==> config.mk <==
export PLATFORM = asap7
export DESIGN_NAME = mux_n_arb
export DESIGN_NICKNAME = d
export VERILOG_FILES = /design/src/rtl/mux_n_arb.sv
export SDC_FILE = /design/constraint.sdc
export NUM_CORES = 1
export LEC_CHECK = 0
export ABC_AREA = 0
export BUFFER_PORTS_ARGS = -buffer_cell BUFx4_ASAP7_75t_R
export CAP_MARGIN = 30
export CORE_MARGIN = 1
export CORE_UTILIZATION = 50
export CORNER = WC
export CTS_CLUSTER_DIAMETER = 50
export CTS_CLUSTER_SIZE = 28
export DETAILED_ROUTE_END_ITERATION = 8
export GPL_ROUTABILITY_DRIVEN = 0
export GPL_TIMING_DRIVEN = 0
export PLACE_DENSITY = 0.86
export REMOVE_ABC_BUFFERS = 1
export SLEW_MARGIN = 10
export SYNTH_ARGS = -nofsm -noshare
export SYNTH_HDL_FRONTEND = slang
export SYNTH_SLANG_ARGS = --single-unit
==> constraint.sdc <==
# times in ps, capacitances in fF
create_clock -name clk -period 1180 [get_ports clk]
set_input_delay 59 -clock clk [delete_from_list [all_inputs] [get_ports clk]]
set_output_delay 59 -clock clk [all_outputs]
set_load 1 [all_outputs]
==> src/rtl/mux_n_arb.sv <==
// mux_n_arb: N-channel registered mux with valid/ready handshakes and explicit-select or round-robin arbitration.
module mux_n_arb #(
  parameter int WIDTH    = 32,
  parameter int CHANNELS = 4,
  parameter int SEL_W    = 2
) (
  input  logic                      clk,
  input  logic                      rst_n,
  input  logic [CHANNELS*WIDTH-1:0] in_data,
  input  logic [CHANNELS-1:0]       in_valid,
  output logic [CHANNELS-1:0]       in_ready,
  input  logic [SEL_W-1:0]          select,
  input  logic                      mode,
  output logic [WIDTH-1:0]          out_data,
  output logic [SEL_W-1:0]          out_chan,
  output logic                      out_valid,
  input  logic                      out_ready
);
  logic [WIDTH-1:0] out_data_q, out_data_d, gnt_data;
  logic [SEL_W-1:0] out_chan_q, out_chan_d, rr_last_q, rr_last_d, gnt;
  logic             out_valid_q, out_valid_d, load_en, gnt_vld, xfer;
  int               idx;
  always_comb begin
    load_en = !out_valid_q || out_ready;
    gnt_vld = 1'b0;
    gnt     = '0;
    idx     = 0;
    if (mode) begin
      // Scan from farthest to nearest so the nearest valid channel after rr_last wins.
      for (int k = CHANNELS; k >= 1; k--) begin
        idx = (int'(rr_last_q) + k) % CHANNELS;
        if (in_valid[idx]) begin
          gnt_vld = 1'b1;
          gnt     = SEL_W'(idx);
        end
      end
    end else begin
      for (int i = 0; i < CHANNELS; i++) begin
        if (select == SEL_W'(i) && in_valid[i]) begin
          gnt_vld = 1'b1;
          gnt     = SEL_W'(i);
        end
      end
    end
    gnt_data = '0;
    for (int i = 0; i < CHANNELS; i++) begin
      if (gnt == SEL_W'(i)) gnt_data = in_data[i*WIDTH +: WIDTH];
    end
    xfer        = rst_n && load_en && gnt_vld;
    in_ready    = xfer ? CHANNELS'(1) << gnt : '0;
    out_data_d  = xfer ? gnt_data : out_data_q;
    out_chan_d  = xfer ? gnt : out_chan_q;
    out_valid_d = xfer ? 1'b1 : (out_ready ? 1'b0 : out_valid_q);
    rr_last_d   = (xfer && mode) ? gnt : rr_last_q;
  end
  always_ff @(posedge clk) begin
    if (!rst_n) begin
      out_data_q  <= '0;
      out_chan_q  <= '0;
      out_valid_q <= 1'b0;
      rr_last_q   <= SEL_W'(CHANNELS - 1);
    end else begin
      out_data_q  <= out_data_d;
      out_chan_q  <= out_chan_d;
      out_valid_q <= out_valid_d;
      rr_last_q   <= rr_last_d;
    end
  end
  assign out_data  = out_data_q;
  assign out_chan  = out_chan_q;
  assign out_valid = out_valid_q;
endmodule

==> results of run 1 <==
[flip-flops by register name, indices dropped and copies added, names as in the netlist]
register	flops
out_valid	1
out_chan	2
rr_last_q	2
out_data	32
[Yosys cell counts]
cell type / n / area share (%)
OA21x2: 16 / 3.8
NOR2x1: 4 / 0.80
OA211x2: 33 / 8.9
AND2x2: 41 / 8.2
DFFHQNx1: 37 / 25
AND2x4: 1 / 0.34
NAND2x2: 1 / 0.34
OA31x2: 1 / 0.50
NAND2x1: 7 / 1.4
BUFx3: 21 / 4.2
AOI21x1: 2 / 0.54
INVx1: 43 / 4.3
AOI211x1: 1 / 0.40
AO221x1: 62 / 21
BUFx2: 42 / 7.0
BUFx6f: 4 / 1.3
OR3x1: 4 / 0.80
AND3x1: 12 / 2.4
OAI21x1: 3 / 0.80
OR4x2: 1 / 0.27
AO21x1: 37 / 7.4
AO31x2: 1 / 0.54
[power breakdown]
group | switching, mW | internal (mW)
combinational | 0.0164 | 0.0266
clock | 0.0101 | 0.00959
sequential | 0.00105 | 0.0332
[layer usage]
metal	share of wire, %	vias to the layer above
M1	-	1591
M2	32	2074
M3	44	326
M4	16	101
M5	9.2	0
M6	0	0
M7	0	-
[through the flow]
stage,hold slack [ps],setup WS [ps]
after floorplan,52.26,564.2
after global placement,113.2,417.3
after detailed placement,113.1,485.1
after CTS,27.92,416.2
after global routing,22.82,381.7
final,29.22,409.3
[worst max-delay path, cell delays in order (launching register included)]
cell and delay [ps]:
DFFHQNx1 127, INVx1 23, OA211x2 61, OR4x2 153, NAND2x2 158, AND3x1 61
BUFx4 38
[logic make-up after synthesis]
kind of cell | after synthesis | share of synthesized area, %
simple gates | 71 | 14.62
buf+inv | 110 | 16.93
flops | 37 | 24.82
compound gates | 156 | 43.63
[layout make-up]
| class | count | area [µm²] | share of cell area (%) |
|---|---|---|---|
| clock buffer | 8 | 0.8456 | 1.416 |
| inverter | 43 | 1.881 | 3.149 |
| multi-input combinational | 227 | 25.33 | 42.41 |
| sequential | 37 | 10.79 | 18.07 |
| tap | 68 | 1.983 | 3.320 |
| timing repair buffer | 183 | 18.90 | 31.64 |
[how the worst max path moves through the flow]
stage                                         start                        end  depth (start not counted)  slack (ps)
after floorplan           rr_last_q[1]$_SDFFE_PN1P_  out_data[26]$_SDFFE_PN0P_                          7         564
after global placement                  in_valid[2]  out_data[30]$_SDFFE_PN0P_                          8         417
after detailed placement  rr_last_q[1]$_SDFFE_PN1P_  out_data[20]$_SDFFE_PN0P_                          7         485
after CTS                 rr_last_q[1]$_SDFFE_PN1P_                in_ready[2]                          6         416
after global routing      rr_last_q[1]$_SDFFE_PN1P_                in_ready[2]                          6         382
final                     rr_last_q[1]$_SDFFE_PN1P_                in_ready[2]                          6         409
==> reports/results.txt, run 1 <==
die width -> 11.32 µm
Buffers on Ports -> 176
Setup TNS Final -> 0 ps
worst reg-to-reg path cell count -> 7
synth unique cells -> 22
M3 Use GR -> 21.85%
CP Capture Type -> output port
Worst-Margin Slew -> 235.0 ps
Detailed Route WL -> 1224 µm
synth warn -> 1
Total Routing Usage GR -> 11.49%
M4 wire length -> 191 µm
commonest cells after routing, fill and taps aside -> BUFx4 (176), AO221x1 (62), INVx1 (43)
Leak -> 767.4 nW
max cap viols -> 0
Starting Density -> 50.99%
DP Cell Count -> 558
Top Usage Layer GRT -> M2
Iter 0 DRT Violations -> 131
Final Hold Violating Endpoints -> 0
utilization after layout -> 70.04%
clk_skew -> 8.178 ps
clock sink count -> 37
Hold Buf Count CTS -> 0
Tmin final -> 770.7 ps
Yosys reg bits -> 37
reg2reg start -> rr_last_q[1]$_SDFFE_PN1P_
reg-to-reg critical path endpoint -> out_data[0]$_SDFFE_PN0P_
DRT M2 WL -> 386 µm
Worst EP required -> 1121 ps
final period utilization -> 65.31%
register area share after synthesis -> 24.82%
detailed placement HPWL -> 912.3 µm
mapped cell area -> 43.48 µm²
DR pass1 iterations -> 4
core footprint -> 85.26 µm²
WS Path Type -> flop to output port
Worst EP arrival -> 712 ps
Clock Latency Late Sink -> 79 ps
Vias -> 4092
reg-to-reg slack, setup -> 468 ps
final instance area -> 59.72 µm²
RSZ-0062 raised after global routing -> false
ANT nets after route -> 0
Ports -> 177
Worst Setup Start Kind -> flop
vias in the first global route -> 4015
status -> finished clean
# DRC -> 0
GR M2 Demand/Resource -> 23.08%
CTS tree -> built
hold endpoint -> out_valid$_SDFFE_PN0P_
Mapped Cells -> 374
Max rail drop VDD -> 531.1 µV
Die H -> 11.32 µm
routed wl M3 -> 535 µm
power per cell area -> 1637 mW/mm²
largest net degree at the start of global routing -> 45
# resized after CTS -> 0
CTS clk-pin slew, worst paths -> 57 ps
Setup Viol. Count Final -> 0
total congestion overflow -> 0
Syn Area/Cell -> 0.1163 µm²
hold_sp -> out_ready
Layout fillers -> 501
die area -> 128.2 µm²
setup bufs post-CTS -> 0
final max-slew violation count -> 0
fin cells -> 566
clock root cell -> BUFx2
CP max FO -> 44
row count -> 34
area delta synth->final -> 37.36%
routed vias/inst -> 7.230
most common cell after layout, fill and taps aside -> BUFx4
f_max -> 1298 MHz
Slew HR -> 26.55%
Longest Clk Path Bufs -> 2
Design Power -> 97.75 µW
Routed WL per cell -> 2.163 µm
Min-Delay Path Depth -> 3
Cell Area, Placed -> 58.87 µm²
H-Tree Depth -> 2
first-pass GRT wire length -> 1876 µm
CTS Buf Count -> 5
nets -> 635
Antenna diodes -> 0
worst hold path type -> input pin to flop
GR Util M4 -> 5.718%
share of cells above drive strength 1 -> 57.43%
No activity file was read; power rests on OpenSTA's default activity.
==> inputs of run 2 (changes only) <==
--- a/config.mk
+++ b/config.mk
@@ -5,7 +5,7 @@
 export SDC_FILE = /design/constraint.sdc
 export NUM_CORES = 1
 export LEC_CHECK = 0
-export ABC_AREA = 0
+export ABC_AREA = 1
 export BUFFER_PORTS_ARGS = -buffer_cell BUFx4_ASAP7_75t_R
 export CAP_MARGIN = 30
 export CORE_MARGIN = 1
@@ -16,7 +16,7 @@
 export DETAILED_ROUTE_END_ITERATION = 8
 export GPL_ROUTABILITY_DRIVEN = 0
 export GPL_TIMING_DRIVEN = 0
-export PLACE_DENSITY = 0.86
+export PLACE_DENSITY = 0.83
 export REMOVE_ABC_BUFFERS = 1
 export SLEW_MARGIN = 10
 export SYNTH_ARGS = -nofsm -noshare
==> constraint.sdc (replaced) <==
# times in ps, capacitances in fF
create_clock -name clk -period 780 [get_ports clk]
set_input_delay 39 -clock clk [delete_from_list [all_inputs] [get_ports clk]]
set_output_delay 39 -clock clk [all_outputs]
set_load 1 [all_outputs]
==> reports/results.txt, run 2 <==
routed vias/inst -> 6.174 (was 7.230)
Layout fillers -> 490 (was 501)
final max-slew violation count -> 0 (unchanged)
CTS clk-pin slew, worst paths -> 58 ps (was 57 ps)
cell internal pwr -> 127.4 µW (was 69.38 µW)
share of cells above drive strength 1 -> 41.40% (was 57.43%)
Total Routing Usage GR -> 11.69% (was 11.49%)
switch share -> 36.38% (was 28.23%)
H-Tree Depth -> 2 (unchanged)
power per cell area -> 2607 mW/mm² (was 1637 mW/mm²)
synth warn -> 1 (unchanged)
area delta synth->final -> 52.18% (was 37.36%)
worst reg-to-reg path cell count -> 16 (was 7)
Worst EP required -> 741 ps (was 1121 ps)
Leak -> 984.7 nW (was 767.4 nW)
mapped cell area -> 50.86 µm² (was 43.48 µm²)
Mapped Cells -> 461 (was 374)
Syn Area/Cell -> 0.1103 µm² (was 0.1163 µm²)
f_max -> 1328 MHz
die width -> 12.09 µm (was 11.32 µm)
Clock Latency Late Sink -> 81 ps (was 79 ps)
total congestion overflow -> 0 (unchanged)
sequential share of power -> 26.7% (was 35.2%)
worst hold path type -> input pin to flop (unchanged)
register area share after synthesis -> 21.22% (was 24.82%)
Tmin final -> 753.0 ps
fin cells -> 772 (was 566)
utilization after layout -> 77.13% (was 70.04%)
Most used DFF post-synth -> DFFHQNx1 (unchanged)
Antenna diodes -> 0 (unchanged)
most common cell after layout, fill and taps aside -> BUFx4 (unchanged)
Setup Viol. Count Final -> 0 (unchanged)
max cap viols -> 0 (unchanged)
Yosys reg bits -> 37 (unchanged)
row count -> 37 (was 34)
top post-synthesis cells by count -> INVx1 (82), AOI21x1 (76), NOR2x1 (63) (was AO221x1 (62), INVx1 (43), BUFx2 (42))
CP Capture Type -> output port (unchanged)
vias in the first global route -> 4943 (was 4015)
Worst-Margin Slew -> 152.4 ps (was 235.0 ps)
ANT nets after route -> 0 (unchanged)
final period utilization -> 96.54%
Detailed Route WL -> 1377 µm (was 1224 µm)
count leader, synth -> INVx1 (was AO221x1)
clock root cell -> BUFx2 (unchanged)
post-synth top area share -> 21.22% (was 24.82%)
commonest cells after routing, fill and taps aside -> BUFx4 (176), INVx1 (81), AOI21x1 (76) (was BUFx4 (176), AO221x1 (62), INVx1 (43))
status -> finished clean (unchanged)
core footprint -> 100.3 µm² (was 85.26 µm²)
Max rail drop VDD -> 1304 µV (was 531.1 µV)
cell taking the most area after synthesis -> DFFHQNx1 (unchanged)
Routed WL per cell -> 1.784 µm (was 2.163 µm)
clk_skew -> 6.636 ps (was 8.178 ps)
Async S/R FF share, synth -> 0% (unchanged)
die area -> 146.0 µm² (was 128.2 µm²)
largest net degree at the start of global routing -> 23 (was 45)
Ports -> 177 (unchanged)
max FFs per register -> 32 (unchanged)
RSZ-0062 raised after global routing -> false (unchanged)
Die H -> 12.09 µm (was 11.32 µm)
# DRC -> 0 (unchanged)
Starting Density -> 50.68% (was 50.99%)
P_sw -> 73.40 µW (was 27.60 µW)
CTS Buf Count -> 5 (unchanged)
Worst Setup Start Kind -> flop (unchanged)
Slew HR -> 52.36% (was 26.55%)
area occupied by multi-input gates -> 33.53 µm² (was 25.33 µm²)
clock sink count -> 37 (unchanged)
CTS tree -> built (unchanged)
synth unique cells -> 24 (was 22)
Vias -> 4766 (was 4092)
Sequential cell area -> 10.82 µm² (was 10.79 µm²)
detailed placement HPWL -> 1136 µm (was 912.3 µm)
Min-Delay Path Depth -> 3 (unchanged)
synth top area cells -> DFFHQNx1 (21%), AOI21x1 (17%), NOR2x1 (11%) (was DFFHQNx1 (25%), AO221x1 (21%), OA211x2 (8.9%))
nets -> 835 (was 635)
Iter 0 DRT Violations -> 79 (was 131)
DP Cell Count -> 711 (was 558)
Longest Clk Path Bufs -> 2 (unchanged)
first-pass GRT wire length -> 2235 µm (was 1876 µm)
Buffers on Ports -> 176 (unchanged)
DR pass1 iterations -> 4 (unchanged)
Final Hold Violating Endpoints -> 0 (unchanged)
WS Path Type -> flop to output port (unchanged)
CP max FO -> 22 (was 44)
Worst EP arrival -> 714 ps (was 712 ps)
combinational fraction of design power -> 53.4% (was 44.6%)
Clock power frac -> 19.9% (was 20.2%)
==> run 2: routing by layer <==
layer | wire length (µm) | vias up | global-route usage (%)
M2 | 449 | 2383 | 23.34
M4 | 118 | 136 | 2.459
M3 | 678 | 299 | 24.80
M5 | 130 | 2 | 6.344
M6 | 0 | 0 | 0
M1 | - | 1946 | -
M7 | 0 | - | 0
==> run 2: path summary, 6_finish.rpt <==
check | start | endpoint | slack, ps
max | rr_last_q[1]$_SDFFE_PN1P_ | in_ready[0] | 27
min | in_data[53] | out_data[21]$_SDFFE_PN0P_ | 4
max reg2reg | rr_last_q[0]$_SDFFE_PN1P_ | out_data[7]$_SDFFE_PN0P_ | 35
min reg2reg | out_data[13]$_SDFFE_PN0P_ | out_data[13]$_SDFFE_PN0P_ | 97
==> run 2: power groups by stage <==
stage          Combinational [mW]  Clock [mW]  Sequential (mW)
2_1_floorplan              0.0632           0           0.0555
6_report                    0.108      0.0402           0.0538
3_5_place_dp                0.102           0           0.0560
4_1_cts                     0.107      0.0401           0.0538
3_3_place_gp               0.0953           0           0.0558
5_1_grt                     0.113      0.0416           0.0541
==> run 2: through the flow <==
| stage | power (mW) | setup TNS [ps] | instance area [µm²] | setup slack (ps) | hold slack [ps] |
|---|---|---|---|---|---|
| after floorplan | 0.1187 | -2197 | 48.04 | -105.8 | 43.97 |
| after global placement | 0.1511 | -7827 | 68.16 | -253.3 | 90.38 |
| after detailed placement | 0.1580 | -649.9 | 72.00 | -59.25 | 91.00 |
| after CTS | 0.2009 | 0 | 76.79 | 20.90 | 0.01636 |
| after global routing | 0.2086 | 0 | 77.39 | 2.822 | 1.502 |
| final | 0.2017 | 0 | 77.39 | 27.00 | 4.314 |
==> run 2: final cells by class <==
type | instances | share of cell area (%)
multi-input cells | 311 | 43.33
repair buffers | 256 | 33.35
flip-flops and latches | 37 | 13.98
inverters | 86 | 4.992
well taps | 74 | 2.788
clock buffers | 8 | 1.564
==> run 2: repair_timing <==
action	in CTS	in global routing
hold buffers	44	4
setup buffers	3	0
resized for setup	2	1
gates cloned	0	0
endpoints found under the setup margin	29	4
hold endpoints to repair	36	4
pin swaps	0	1
==> run 2: cells by family (layout without fill, tap and decap cells) <==
logic type	Yosys count	after routing	synth area share [%]
simple gates	166	166	32.51
flops	37	37	21.22
xor+xnor	1	1	0.3440
compound gates	144	144	32.83
buf+inv	113	350	13.10
==> run 2: critical path, cell delays in order, from the launching register on <==
cell      delay [ps]
DFFHQNx2         136
XNOR2x1           75
OAI21x1           41
OAI21x1           29
AOI21x1           23
OAI21x1           31
BUFx6f            42
BUFx6f            35
INVx3             71
OAI21x1           40
BUFx4f            47
NOR2x1            18
BUFx4             36
